This run uses the IHP SG13G2 PDK with a modified .lib file. The gates' delay, capacitance and power values were changed, so the results differ from those of the original IHP SG13G2. The other PDK files (.lef, .gds, wire RC) are unchanged.

[src/rtl/dff_pipe_pkg.sv]
// dff_pipe_pkg
//   Shared constants and helpers for the dff_pipe register pipeline.
//   DFF_PIPE_MAX_DEPTH : deepest pipeline the block is meant to be built with.
//   occ_width(depth)   : bit width needed to count 0..depth held words.
package dff_pipe_pkg;

  localparam int DFF_PIPE_MAX_DEPTH = 16;

  function automatic int occ_width(input int depth);
    return (depth < 1) ? 1 : $clog2(depth + 1);
  endfunction

endpackage

[src/rtl/dff_pipe_stage.sv]
// dff_pipe_stage
//   One {valid, data} register of the dff_pipe pipeline.
//   Ports:
//     clk        clock, updates on posedge
//     rst        asynchronous active-low reset (valid=0, data=RST_VAL)
//     load       capture src_valid/src_data this cycle
//     clear      synchronous clear (valid=0, data=RST_VAL); wins over load
//     src_valid  valid bit from the previous stage (or pipeline input)
//     src_data   word from the previous stage (or pipeline input)
//     valid      registered valid bit
//     data       registered word
module dff_pipe_stage
  import dff_pipe_pkg::*;
#(
  parameter int               WIDTH   = 8,
  parameter logic [WIDTH-1:0] RST_VAL = '0
) (
  input  logic             clk,
  input  logic             rst,
  input  logic             load,
  input  logic             clear,
  input  logic             src_valid,
  input  logic [WIDTH-1:0] src_data,
  output logic             valid,
  output logic [WIDTH-1:0] data
);

  always_ff @(posedge clk or negedge rst) begin
    if (!rst) begin
      valid <= 1'b0;
      data  <= RST_VAL;
    end else if (clear) begin
      valid <= 1'b0;
      data  <= RST_VAL;
    end else if (load) begin
      valid <= src_valid;
      data  <= src_data;
    end
  end

endmodule

[src/rtl/dff_pipe.sv]
// dff_pipe
//   DEPTH-stage register pipeline of WIDTH-bit words with valid/ready flow
//   control, bubble collapsing, a global stall (en) and a synchronous flush.
//   Optional feature: define DFF_PIPE_OCC_EN to add the occ port (number of
//   words currently held, 0..DEPTH). Without it the port and logic are absent.
//   Ports:
//     clk        clock, all state updates on posedge
//     rst        asynchronous active-low reset
//     en         global enable; 0 freezes every stage
//     flush      synchronous clear of every stage (priority over en)
//     in_valid   upstream word valid
//     in_ready   pipeline accepts a word this cycle
//     in_data    upstream word
//     out_valid  last stage holds a word
//     out_ready  downstream accepts this cycle
//     out_data   last-stage word
//     occ        words held (only with DFF_PIPE_OCC_EN)
//
//   Handshake: a word moves across an interface in a cycle where valid and
//   ready are both 1 at the rising edge. in_ready never depends on in_valid;
//   out_valid/out_data are register outputs and stay stable while
//   out_valid=1 and out_ready=0.
module dff_pipe
  import dff_pipe_pkg::*;
#(
  parameter int               WIDTH   = 8,
  parameter int               DEPTH   = 3,
  parameter logic [WIDTH-1:0] RST_VAL = '0
) (
  input  logic             clk,
  input  logic             rst,
  input  logic             en,
  input  logic             flush,
  input  logic             in_valid,
  output logic             in_ready,
  input  logic [WIDTH-1:0] in_data,
  output logic             out_valid,
  input  logic             out_ready,
  output logic [WIDTH-1:0] out_data
`ifdef DFF_PIPE_OCC_EN
  ,
  output logic [occ_width(DEPTH)-1:0] occ
`endif
);

  // Stage count held inside the supported range.
  localparam int NSTAGE = (DEPTH < 1) ? 1 :
                          ((DEPTH > DFF_PIPE_MAX_DEPTH) ? DFF_PIPE_MAX_DEPTH : DEPTH);

  logic [NSTAGE-1:0] v;
  logic [NSTAGE-1:0] rdy;
  logic [WIDTH-1:0]  d [NSTAGE];
  logic              advance;
  logic              chain;

  // Ready ripples from the output back to the input: a stage can take a new
  // word if it is empty or if its own word moves on this cycle. An empty
  // stage is always ready, which is what squeezes bubbles out under stall.
  always_comb begin
    chain = out_ready;
    rdy   = '0;
    for (int k = NSTAGE - 1; k >= 0; k--) begin
      chain  = ~v[k] | chain;
      rdy[k] = chain;
    end
  end

  assign advance = en & ~flush;
  // rst gates in_ready so nothing is reported as accepted while in reset.
  assign in_ready = rst & advance & rdy[0];

  for (genvar k = 0; k < NSTAGE; k++) begin : g_stage
    logic             src_v;
    logic [WIDTH-1:0] src_d;

    if (k == 0) begin : g_src_in
      assign src_v = in_valid;
      assign src_d = in_data;
    end else begin : g_src_prev
      assign src_v = v[k-1];
      assign src_d = d[k-1];
    end

    dff_pipe_stage #(
      .WIDTH   (WIDTH),
      .RST_VAL (RST_VAL)
    ) u_stage (
      .clk       (clk),
      .rst       (rst),
      .load      (advance & rdy[k]),
      .clear     (flush),
      .src_valid (src_v),
      .src_data  (src_d),
      .valid     (v[k]),
      .data      (d[k])
    );
  end

  assign out_valid = v[NSTAGE-1];
  assign out_data  = d[NSTAGE-1];

`ifdef DFF_PIPE_OCC_EN
  localparam int OW = occ_width(DEPTH);

  // Popcount of the registered valid bits, so it tracks state exactly and
  // reads 0 after reset or flush.
  always_comb begin
    occ = '0;
    for (int k = 0; k < NSTAGE; k++) begin
      occ = occ + OW'(v[k]);
    end
  end
`endif

endmodule

[config.mk]
export PLATFORM = ihp-sg13g2
export DESIGN_NAME = dff_pipe
export DESIGN_NICKNAME = d
export VERILOG_FILES = /design/src/rtl/dff_pipe_pkg.sv /design/src/rtl/dff_pipe_stage.sv /design/src/rtl/dff_pipe.sv
export SDC_FILE = /design/constraint.sdc
export NUM_CORES = 1
export LEC_CHECK = 0
export ABC_AREA = 0
export BUFFER_PORTS_ARGS = -buffer_cell sg13g2_buf_1
export CORE_AREA = 24 24 87 90
export CTS_BUF_LIST = sg13g2_buf_8
export DETAILED_ROUTE_END_ITERATION = 12
export DIE_AREA = 0 0 111 114
export LIB_FILES = /design/modified/sg13g2_stdcell_typ_1p20V_25C.lib
export PLACE_DENSITY = 0.9
export SKIP_CTS_REPAIR_TIMING = 1
export SYNTH_ARGS = -nofsm -noshare
export SYNTH_HDL_FRONTEND = slang
export SYNTH_SLANG_ARGS = --single-unit
[constraint.sdc]
create_clock -name clk -period 2.3 [get_ports clk]
set_input_delay 0.46 -clock clk [delete_from_list [all_inputs] [get_ports clk]]
set_output_delay 0.46 -clock clk [all_outputs]
set_load 0.1 [all_outputs]
[ihp-sg13g2_excerpts/config.mk]
# From ihp-sg13g2/config.mk (excerpt)
# A value set with ?= is a default, which the design's own settings replace.
export DONT_USE_CELLS += \
sg13g2_lgcp_1 \
sg13g2_sighold \
sg13g2_slgcp_1 \
sg13g2_dfrbp_2
export IO_PLACER_V ?= Metal2
export IO_PLACER_H ?= Metal3
export MIN_ROUTING_LAYER    ?= Metal2
export MAX_ROUTING_LAYER    ?= Metal5
[ihp-sg13g2_excerpts/tech.lef]
# From ihp-sg13g2/lef/sg13g2_tech.lef (excerpt)
LAYER Metal1
  TYPE ROUTING ;
  DIRECTION HORIZONTAL ;
  PITCH 0.42 ;
  WIDTH 0.16 ;
END Metal1
LAYER Metal2
  TYPE ROUTING ;
  DIRECTION VERTICAL ;
  PITCH 0.48 ;
  WIDTH 0.20 ;
END Metal2
LAYER Metal3
  TYPE ROUTING ;
  DIRECTION HORIZONTAL ;
  PITCH 0.42 ;
  WIDTH 0.20 ;
END Metal3
LAYER Metal4
  TYPE ROUTING ;
  DIRECTION VERTICAL ;
  PITCH 0.48 ;
  WIDTH 0.20 ;
END Metal4
LAYER Metal5
  TYPE ROUTING ;
  DIRECTION HORIZONTAL ;
  PITCH 0.42 ;
  WIDTH 0.20 ;
END Metal5
# From ihp-sg13g2/lef/sg13g2_stdcell.lef (excerpt)
SITE CoreSite
  CLASS CORE ;
  SIZE 0.48 BY 3.78 ;
END CoreSite
[ihp-sg13g2_excerpts/setRC.tcl]
# From ihp-sg13g2/setRC.tcl (excerpt)
# Resistance in kohm and capacitance in pF, per um of wire. Final timing uses extracted values instead.
set_layer_rc -layer Metal2 -resistance 2.53519E-03 -capacitance 1.69121E-04
set_layer_rc -layer Metal3 -resistance 1.54329E-03 -capacitance 1.82832E-04
set_layer_rc -layer Metal4 -resistance 6.31424E-04 -capacitance 1.66454E-04
set_layer_rc -layer Metal5 -resistance 6.84051E-04 -capacitance 8.57431E-05
set_wire_rc -signal -resistance 2.07259E-03 -capacitance 1.73072E-04
set_wire_rc -clock -resistance 2.48603E-03 -capacitance 1.44812E-04
[ihp-sg13g2_excerpts/modified/cells.lib]
/* Modified .lib (not the original IHP SG13G2 values) */
/* Excerpt of the modified library that the flow read. It holds, for a selection of cell families,
   the type with the most instances after synthesis (run 1). Some cells of the worst setup path
   after synthesis (run 1) are included. Delay tables are given for some arcs of that path, cut to
   the rows and columns near its slews and loads. Where several tables fit an arc's edges, the
   slowest sets its delay; tables that set no delay on this path are left out. Further tables are
   examples, with their first few index points only. Everything else is left out. */
/* /design/modified/sg13g2_stdcell_typ_1p20V_25C.lib (modified) */
library (sg13g2_stdcell_typ_1p20V_25C) {
  delay_model : table_lookup;
  capacitive_load_unit (1,pf);
  leakage_power_unit : "1pW";
  time_unit : "1ns";
  voltage_unit : "1V";
  nom_voltage : 1.2;
  power_lut_template (POWER_7x7ds1) {
    variable_1 : input_transition_time;
    variable_2 : total_output_net_capacitance;
  }
  lu_table_template (TIMING_DELAY_7x7ds1) {
    variable_1 : input_net_transition;
    variable_2 : total_output_net_capacitance;
  }
  power_lut_template (passive_POWER_7x1ds1) {
    variable_1 : input_transition_time;
  }
  cell (sg13g2_a21oi_1) {
    area : 9.072;
    cell_leakage_power : 136.228;
    pin (Y) {
      direction : "output";
      function : "!((A1*A2)+B1)";
    }
    pin (A1) {
      direction : "input";
      capacitance : 0.00253169;
    }
    pin (A2) {
      direction : "input";
      capacitance : 0.00256157;
    }
    pin (B1) {
      direction : "input";
      capacitance : 0.00241776;
    }
  }
  cell (sg13g2_a21oi_2) {
    area : 14.5152;
    pin (Y) {
      direction : "output";
      function : "!((A1*A2)+B1)";
      timing () {
        related_pin : "B1";
        timing_sense : negative_unate;
        timing_type : combinational;
        when : "(A1 * !A2)";
        cell_rise (TIMING_DELAY_7x7ds1) {
          index_1 ("0.0186, 0.0966");
          index_2 ("0.001, 0.0468, 0.078");
          values ( \
            "0.0418072, 0.184286, 0.278441", \
            "0.0686965, 0.220931, 0.315329" \
          );
        }
      }
    }
    pin (A1) {
      direction : "input";
      capacitance : 0.00488295;
    }
    pin (A2) {
      direction : "input";
      capacitance : 0.00510744;
    }
    pin (B1) {
      direction : "input";
      capacitance : 0.00473769;
    }
  }
  cell (sg13g2_and2_1) {
    area : 9.072;
    pin (X) {
      direction : "output";
      function : "(A*B)";
      timing () {
        related_pin : "B";
        timing_sense : positive_unate;
        timing_type : combinational;
        cell_rise (TIMING_DELAY_7x7ds1) {
          index_1 ("0.0966, 0.174, 0.3294");
          index_2 ("0.039, 0.0648, 0.108");
          values ( \
            "0.344096, 0.458728, 0.650398", \
            "0.379829, 0.49467, 0.686061", \
            "0.432389, 0.547163, 0.738997" \
          );
        }
      }
    }
    pin (A) {
      direction : "input";
      capacitance : 0.00264426;
    }
    pin (B) {
      direction : "input";
      capacitance : 0.00263756;
    }
  }
  cell (sg13g2_and2_2) {
    area : 10.8864;
    cell_leakage_power : 166.153;
    pin (X) {
      direction : "output";
      function : "(A*B)";
    }
    pin (A) {
      direction : "input";
      capacitance : 0.00264019;
    }
    pin (B) {
      direction : "input";
      capacitance : 0.00265535;
    }
  }
  cell (sg13g2_buf_4) {
    area : 14.5152;
    cell_leakage_power : 323.86;
    pin (X) {
      direction : "output";
      function : "A";
      timing () {
        related_pin : "A";
        timing_sense : positive_unate;
        timing_type : combinational;
        cell_rise (TIMING_DELAY_7x7ds1) {
          index_1 ("0.0186, 0.0966");
          index_2 ("0.001, 0.0936");
          values ( \
            "0.0729886, 0.150866", \
            "0.115939, 0.195035" \
          );
        }
      }
    }
    pin (A) {
      direction : "input";
      capacitance : 0.00285066;
    }
  }
  cell (sg13g2_dfrbpq_1) {
    area : 48.9888;
    cell_leakage_power : 622.83;
    pin (Q) {
      direction : "output";
      function : "IQ";
      timing () {
        related_pin : "CLK";
        timing_sense : non_unate;
        timing_type : rising_edge;
        cell_rise (TIMING_DELAY_7x7ds1) {
          index_1 ("0.0186, 0.0966");
          index_2 ("0.001, 0.0234");
          values ( \
            "0.151623, 0.214909", \
            "0.188067, 0.251911" \
          );
        }
      }
    }
    pin (CLK) {
      direction : "input";
      capacitance : 0.0026312;
      internal_power () {
        rise_power (passive_POWER_7x1ds1) {
          index_1 ("0.0186, 0.0966, 0.174");
          values ( \
            "0.0111573, 0.0107671, 0.0107938" \
          );
        }
      }
    }
    pin (D) {
      direction : "input";
      capacitance : 0.00134864;
    }
    pin (RESET_B) {
      direction : "input";
      capacitance : 0.00483233;
    }
    ff (IQ,IQN) {
      clear : "RESET_B'";
      clocked_on : "CLK";
      next_state : "D";
    }
  }
  cell (sg13g2_inv_1) {
    area : 5.4432;
    cell_leakage_power : 50.4026;
    pin (Y) {
      direction : "output";
      function : "!(A)";
      timing () {
        related_pin : "A";
        timing_sense : negative_unate;
        timing_type : combinational;
        cell_rise (TIMING_DELAY_7x7ds1) {
          index_1 ("0.0186, 0.0966, 0.174");
          index_2 ("0.001, 0.0234");
          values ( \
            "0.0289962, 0.119705", \
            "0.0561651, 0.179604", \
            "0.0697376, 0.227052" \
          );
        }
      }
    }
    pin (A) {
      direction : "input";
      capacitance : 0.00229396;
    }
  }
  cell (sg13g2_nand2_1) {
    area : 7.2576;
    cell_leakage_power : 55.247;
    pin (Y) {
      direction : "output";
      function : "!(A*B)";
      internal_power () {
        related_pin : "B";
        rise_power (POWER_7x7ds1) {
          index_1 ("0.0186, 0.0966");
          index_2 ("0.001, 0.0234, 0.039");
          values ( \
            "0.00159206, 0.00171248, 0.00169234", \
            "0.00146756, 0.00160138, 0.00160562" \
          );
        }
      }
    }
    pin (A) {
      direction : "input";
      capacitance : 0.00204901;
    }
    pin (B) {
      direction : "input";
      capacitance : 0.00211447;
    }
  }
  cell (sg13g2_nand2b_2) {
    area : 14.5152;
    pin (Y) {
      direction : "output";
      function : "!(!A_N*B)";
      timing () {
        related_pin : "B";
        timing_sense : negative_unate;
        timing_type : combinational;
        cell_fall (TIMING_DELAY_7x7ds1) {
          index_1 ("0.0186, 0.0966");
          index_2 ("0.001, 0.0468");
          values ( \
            "0.0442694, 0.207845", \
            "0.0781629, 0.274305" \
          );
        }
      }
    }
    pin (A_N) {
      direction : "input";
      capacitance : 0.00156177;
    }
    pin (B) {
      direction : "input";
      capacitance : 0.00398712;
    }
  }
  cell (sg13g2_nor2_1) {
    area : 7.2576;
    cell_leakage_power : 101.167;
    pin (Y) {
      direction : "output";
      function : "!(A+B)";
      timing () {
        related_pin : "A";
        timing_sense : negative_unate;
        timing_type : combinational;
        cell_rise (TIMING_DELAY_7x7ds1) {
          index_1 ("0.0186, 0.0966");
          index_2 ("0.001, 0.0234, 0.039");
          values ( \
            "0.0348168, 0.143521, 0.218038", \
            "0.0544568, 0.169353, 0.24412" \
          );
        }
      }
    }
    pin (A) {
      direction : "input";
      capacitance : 0.00270621;
    }
    pin (B) {
      direction : "input";
      capacitance : 0.00259796;
    }
  }
  cell (sg13g2_o21ai_1) {
    area : 9.072;
    cell_leakage_power : 170.964;
    pin (Y) {
      direction : "output";
      function : "!((A1+A2)*B1)";
      timing () {
        related_pin : "A1";
        timing_sense : negative_unate;
        timing_type : combinational;
        cell_rise (TIMING_DELAY_7x7ds1) {
          index_1 ("0.0186, 0.0966, 0.174");
          index_2 ("0.001, 0.0234");
          values ( \
            "0.0594889, 0.199028", \
            "0.08486, 0.227868", \
            "0.101357, 0.252551" \
          );
        }
      }
      internal_power () {
        related_pin : "B1";
        rise_power (POWER_7x7ds1) {
          index_1 ("0.0186, 0.0966");
          index_2 ("0.001, 0.0234, 0.039");
          values ( \
            "0.000966638, 0.00125977, 0.00125542", \
            "0.000879099, 0.00112505, 0.00114729" \
          );
        }
      }
    }
    pin (A1) {
      direction : "input";
      capacitance : 0.00343898;
    }
    pin (A2) {
      direction : "input";
      capacitance : 0.00340741;
    }
    pin (B1) {
      direction : "input";
      capacitance : 0.00327382;
    }
  }
}
The following results are with the modified .lib, not the original.
Use of the excerpt's cells after synthesis (run 1).
Cells by type: nand2_1 (number 35, total area 254.0 µm²); dfrbpq_1 (number 27, total area 1322.7 µm²); o21ai_1 (number 17, total area 154.2 µm²); inv_1 (number 16, total area 87.1 µm²); a21oi_1 (number 8, total area 72.6 µm²); buf_4 (number 3, total area 43.5 µm²); a21oi_2 (number 2, total area 29.0 µm²); nor2_1 (number 2, total area 14.5 µm²); nand2b_2 (number 1, total area 14.5 µm²); and2_2 (number 1, total area 10.9 µm²); and2_1 (number 1, total area 9.1 µm²); other types (8) (number 11, total area 128.7 µm²); all cells (number 124, total area 2140.9 µm²).

Cell delays on the worst setup path before layout (run 1). OpenSTA, ideal clock, no wires.

Path type: input -> output. Input arrival: 0.4600 ns.

Arcs: buf_4 (pins A -> X, edges rise -> rise, slew at the input 0.0000 ns, fanout 8, output load 0.0202 pF, arc delay 0.0789 ns, arrival at the output 0.5389 ns); nand2b_2 (pins B -> Y, edges rise -> fall, slew at the input 0.0378 ns, fanout 2, output load 0.0092 pF, arc delay 0.0835 ns, arrival at the output 0.6224 ns); a21oi_2 (pins B1 -> Y, edges fall -> rise, slew at the input 0.0700 ns, fanout 10, output load 0.0225 pF, arc delay 0.1294 ns, arrival at the output 0.7517 ns); and2_1 (pins B -> X, edges rise -> rise, slew at the input 0.1280 ns, fanout 1, output load 0.1000 pF, arc delay 0.6294 ns, arrival at the output 1.3811 ns).

Data arrival time: 1.3811 ns. Required time: 1.8400 ns. Setup slack: 0.4589 ns.

The following results are with the modified .lib, not the original.
==> results of run 1 <==
-- final timing paths --
path,start,end,slack [ns]
max in group asynchronous,rst,g_stage[2].u_stage.data[5],1.40
worst min-delay path,g_stage[0].u_stage.data[1],g_stage[1].u_stage.data[1],0.29
worst max-delay path,flush,in_ready,0.39
worst min register to register,g_stage[0].u_stage.data[1],g_stage[1].u_stage.data[1],0.29
min in group asynchronous,rst,g_stage[0].u_stage.data[2],0.61
worst max register to register,g_stage[2].u_stage.valid,g_stage[2].u_stage.data[6],1.28
-- sequential cells by signal, summed over array words and instances, names as in the netlist --
register	cells
g_stage.u_stage.data	24
g_stage.u_stage.valid	3
-- placed cells by master, fill, tap and decap left out, drive strengths merged --
cell and n:
nand2 36, buf 35, dfrbpq 27, inv 17, o21ai 17, a21oi 10
nand2b 3, a22oi 2, nor2 2, a21o 2, nor2b 2, and2 2
-- area by class of cell --
type / instances / area (um2)
clock buffer: 5 / 118
clock inverter: 1 / 5.44
multi-input combinational: 76 / 657
fill: 192 / 1400
timing repair buffer: 30 / 218
sequential: 27 / 1320
inverter: 16 / 87.1
-- cells by family after synthesis --
kind of cell / after synthesis / synth area share [%]
AND/OR/NAND/NOR: 45 / 16.5
flip-flops: 27 / 61.8
AO/OA/AOI/OAI: 31 / 14.1
buffers and inverters: 21 / 7.54
-- routing by layer --
layer   track usage, %  vias up  routed length, um
Metal4               0        0                  5
Metal5               0        -                  0
Metal3            6.39        5               1560
Metal1               -      476                  -
Metal2            10.2      366               1760
-- critical path: cells and delay by family --
kind                   cells  cell delay, ns
buffers and inverters      2            0.47
AND/OR/NAND/NOR            2            0.40
AO/OA/AOI/OAI              1            0.12
-- power by group through the flow --
stage / clock [mW] / sequential (mW) / combinational [mW]
after CTS: 0.215 / 0.667 / 0.0452
after detailed placement: 0 / 0.672 / 0.0449
after floorplan: 0 / 0.680 / 0.0219
after global placement: 0 / 0.672 / 0.0429
final: 0.210 / 0.667 / 0.0447
after global routing: 0.233 / 0.667 / 0.0506
-- stage by stage --
stage	setup slack, ns	cells	util, %	hold slack [ns]	power (mW)
3_5_place_dp	0.389	149	60.1	0.285	0.717
3_3_place_gp	0.445	149	60.1	0.278	0.715
6_report	0.386	155	63.3	0.294	0.921
2_1_floorplan	0.459	124	-	0.270	0.702
5_1_grt	0.313	155	63.3	0.306	0.951
4_1_cts	0.383	155	63.3	0.293	0.926
==> results.json, run 1 <==
{
  "drt-initial-drc-count": 40,
  "synth-seq-cells": 27,
  "seqPwrFrac_pct": 72.4,
  "yosys.cell_count.top_type": "nand2_1",
  "grt_usage_pct": 4.02,
  "diodes": 0,
  "critPathCaptureType": "output port",
  "dp_hpwl_um": 2680,
  "place.gp.congestion": 0.510,
  "synth_area_um2": 2140,
  "power_frac_comb_pct": 4.9,
  "cp_cell_sequence": "buf_1 -> nand2b_2 -> a21oi_2 -> and2_1 -> buf_1",
  "die_h_um": 114,
  "clkSinkCount": 27,
  "maxCapViolCount": 0,
  "numPortBuffers": 23,
  "crit_fanout": 7,
  "power.internal_mw": 0.785,
  "drv_fanout": 0,
  "drive_gt1_share_pct": 7.10,
  "grt_pass1_wl_um": 5500,
  "finalSetupViolCount": 0,
  "rr_worst_depth": 5,
  "ir_drop_uv": 5220,
  "drc_errors": 0,
  "cts_tree": "built",
  "yosysTopAreaCellShare_pct": 61.8,
  "synth.area.top_cells": "dfrbpq_1 (62%), nand2_1 (12%), o21ai_1 (7.2%)",
  "area_delta_synth_final_pct": 12.5,
  "wl_per_cell_um": 21.4,
  "rows": 16,
  "worst_pin_slew_ns": 0.442,
  "p_clk_share_pct": 22.8,
  "crit_required_ns": 1.84,
  "clk_latency_ns": 0.14,
  "yosys-top-cells-count": "nand2_1 (35), dfrbpq_1 (27), o21ai_1 (17)",
  "p_per_area_nw_per_um2": 383,
  "routed_via_density": 5.46,
  "slew_headroom_pct": 82.4,
  "vias": 847,
  "postLayoutCellArea_um2": 2410,
  "yosysWarnings": 1,
  "ys_seq_area_share_pct": 61.8,
  "pin_count": 24,
  "rsz0062_at_grt": "false",
  "fin_crit_sh_pct": 83.2,
  "overflow": 0,
  "cts.clk_slew.worst_paths_ns": 0.03,
  "initial_core_util_pct": 56.3,
  "switchingPower_mw": 0.136,
  "ant_nets": 0,
  "worstSetupPathType": "input port to output port",
  "htree_levels": 2,
  "numCtsBuffers": 5,
  "cp_common_cell": "buf_1",
  "placed_area_um2": 2280,
  "grt_max_degree": 9,
  "syn_inst": 124,
  "fin_setup_tns_ns": 0,
  "dieArea_um2": 12700,
  "outcome": "finished, final reports clean",
  "syn-num-nets": 138,
  "finalClockSkew_ns": 0.00141,
  "cts_root_buf": "buf_8",
  "die_x_um": 111,
  "synth_top_area_cell": "dfrbpq_1",
  "dr.pass1.iters": 4,
  "critPathMaxStageDelay_ns": 0.36,
  "hold_depth": 2,
  "slew_violations": 0,
  "p_sw_share_pct": 14.8,
  "nWellTaps": 0,
  "hp-class": "register to register",
  "syn_area_per_cell_um2": 17.3,
  "finalHoldViolCount": 0,
  "fin_nets": 170,
  "crit_path_start_kind": "input port",
  "p_leak_nw": 115,
  "clock_path_buffers": 2,
  "synth_cell_type_count": 19,
  "clock.fmax_ghz": 0.522,
  "synth-main-ff-cell": "dfrbpq_1",
  "core_area_um2": 3800,
  "post-route-min-period_ns": 1.91,
  "antenna_found_initial": 0,
  "drt_wl_total_um": 3320,
  "crit_slowest_cell": "buf_1",
  "worst_ep_arrival_time_ns": 1.45,
  "grt_pass1_vias": 906
}
Note: power is estimated with default switching activity, not from simulation.
==> run 2, diff against run 1 <==
- CORE_AREA: 24 24 87 90 -> unset
- CORE_MARGIN: unset -> 24
- CORE_UTILIZATION: unset -> 50
- DIE_AREA: 0 0 111 114 -> unset
- PLACE_DENSITY: 0.9 -> 0.87
- clock period: 2.3 -> 1.6 ns (I/O delays scaled with it)
The following results are with the modified .lib, not the original.
==> run 2 against run 1 <==
Wire length down 3.2%. Die area up 1.7%. Combinational power up 45%. Final area up 0.38%. Total power up 44%. Clock skew about the same. Flip-flop and latch count unchanged. Sequential power up 44%. Via count down 0.35%. Clock power up 44%. Utilization down 2.1 points. Largest cell class unchanged.
==> results.json, run 2 (synthesized netlist as in run 1, its figures left out) <==
{
  "overflow": 0,
  "grt_max_degree": 9,
  "rsz0062_at_grt": "false",
  "htree_levels": 2,
  "clk_latency_ns": 0.14,
  "numCtsBuffers": 5,
  "slew_headroom_pct": 82.4,
  "vias": 844,
  "hp-class": "register to register",
  "numPortBuffers": 23,
  "initial_core_util_pct": 54.2,
  "worstSetupPathType": "input port to output port",
  "p_per_area_nw_per_um2": 548,
  "wl_per_cell_um": 20.6,
  "nWellTaps": 0,
  "finalSetupViolCount": 0,
  "drt-initial-drc-count": 42,
  "drive_gt1_share_pct": 7.69,
  "antenna_found_initial": 0,
  "post-route-min-period_ns": 1.39,
  "crit_fanout": 3,
  "cts.clk_slew.worst_paths_ns": 0.03,
  "slew_violations": 0,
  "clock.fmax_ghz": 0.722,
  "startpoint": "flush",
  "layoutNonFillerInstCount": 156,
  "outcome": "finished, final reports clean",
  "clkSinkCount": 27,
  "crit_path_start_kind": "input port",
  "drv_fanout": 0,
  "top_regs": "g_stage.u_stage.data (24), g_stage.u_stage.valid (3)",
  "place_inst": 150,
  "rr_startpoint": "g_stage[2].u_stage.valid",
  "cts_root_buf": "buf_8",
  "dr.pass1.iters": 4,
  "fin_crit_sh_pct": 86.6,
  "drc_errors": 0,
  "rows": 16,
  "cts_tree": "built",
  "clock_path_buffers": 2,
  "worst_pin_slew_ns": 0.441,
  "core_area_um2": 3950,
  "finalClockSkew_ns": 0.00103,
  "post-route-util_pct": 61.2,
  "crit_required_ns": 1.28,
  "pin_count": 24,
  "grt_usage_pct": 3.88,
  "critPathCaptureType": "output port",
  "hold_start": "g_stage[0].u_stage.data[1]",
  "dieArea_um2": 12900,
  "die_h_um": 113,
  "ant_nets": 0,
  "fin_nets": 171,
  "p_leak_nw": 124,
  "routed_via_density": 5.41,
  "grt_pass1_wl_um": 5470,
  "worst_ep_arrival_time_ns": 1.07,
  "die_x_um": 113,
  "mostFrequentLayoutCells": "nand2_1 (35), buf_1 (30), dfrbpq_1 (27)",
  "largest_register_ffs": 24,
  "ir_drop_uv": 7600,
  "fin_setup_tns_ns": 0,
  "regMostFlops": "g_stage.u_stage.data",
  "finalHoldViolCount": 0,
  "place.gp.congestion": 0.482,
  "grt_pass1_vias": 930,
  "area_delta_synth_final_pct": 12.9,
  "dp_hpwl_um": 2660,
  "drt_wl_total_um": 3220,
  "final_common_cell": "nand2_1",
  "p_total_mw": 1.32,
  "diodes": 0,
  "maxCapViolCount": 0
}
[run 2: changes by cell type in the layout (fill, tap and decap cells not counted), sizes merged]
cell and delta:
buf +1
[run 2: worst paths after layout]
check                                                  end  slack (ns)  cells after the start
worst max-delay path                              in_ready        0.21                      5
worst min-delay path            g_stage[1].u_stage.data[1]        0.29                      2
worst max register to register  g_stage[2].u_stage.data[2]        0.60                      5
worst min register to register  g_stage[1].u_stage.data[1]        0.29                      2
max in group asynchronous       g_stage[2].u_stage.data[5]        0.58                      3
min in group asynchronous       g_stage[0].u_stage.data[3]        0.48                      1
[run 2: per-stage QoR]
step / area, um2 / worst slack, ns / hold slack [ns]
5_1_grt: 2420 / 0.134 / 0.309
2_1_floorplan: 2140 / 0.00268 / 0.270
3_3_place_gp: 2290 / 0.224 / 0.282
3_5_place_dp: 2290 / 0.219 / 0.283
4_1_cts: 2420 / 0.215 / 0.291
6_report: 2420 / 0.214 / 0.289
[run 2: layout make-up]
cell class | instances | area, um2
Multi-Input combinational cell | 76 | 657
Timing Repair Buffer | 31 | 227
Inverter | 16 | 87.1
Clock buffer | 5 | 118
Fill cell | 209 | 1530
Clock inverter | 1 | 5.44
Sequential cell | 27 | 1320
[run 2: where the power goes]
part           switching (mW)  internal [mW]
clock network           0.139          0.163
logic                  0.0505         0.0144
registers             0.00644          0.952
[run 2: worst max-delay path: stages]
cell      delay [ns]
buf_1           0.07
nand2b_2        0.18
a21oi_2         0.10
and2_1          0.17
buf_2           0.23
[run 2: metal layers]
layer   up-vias  GRT usage, %  wire [um]
Metal3        4          6.37       1570
Metal4        0             0         14
Metal2      365          9.51       1630
Metal1      475             -          -
Metal5        -             0          0
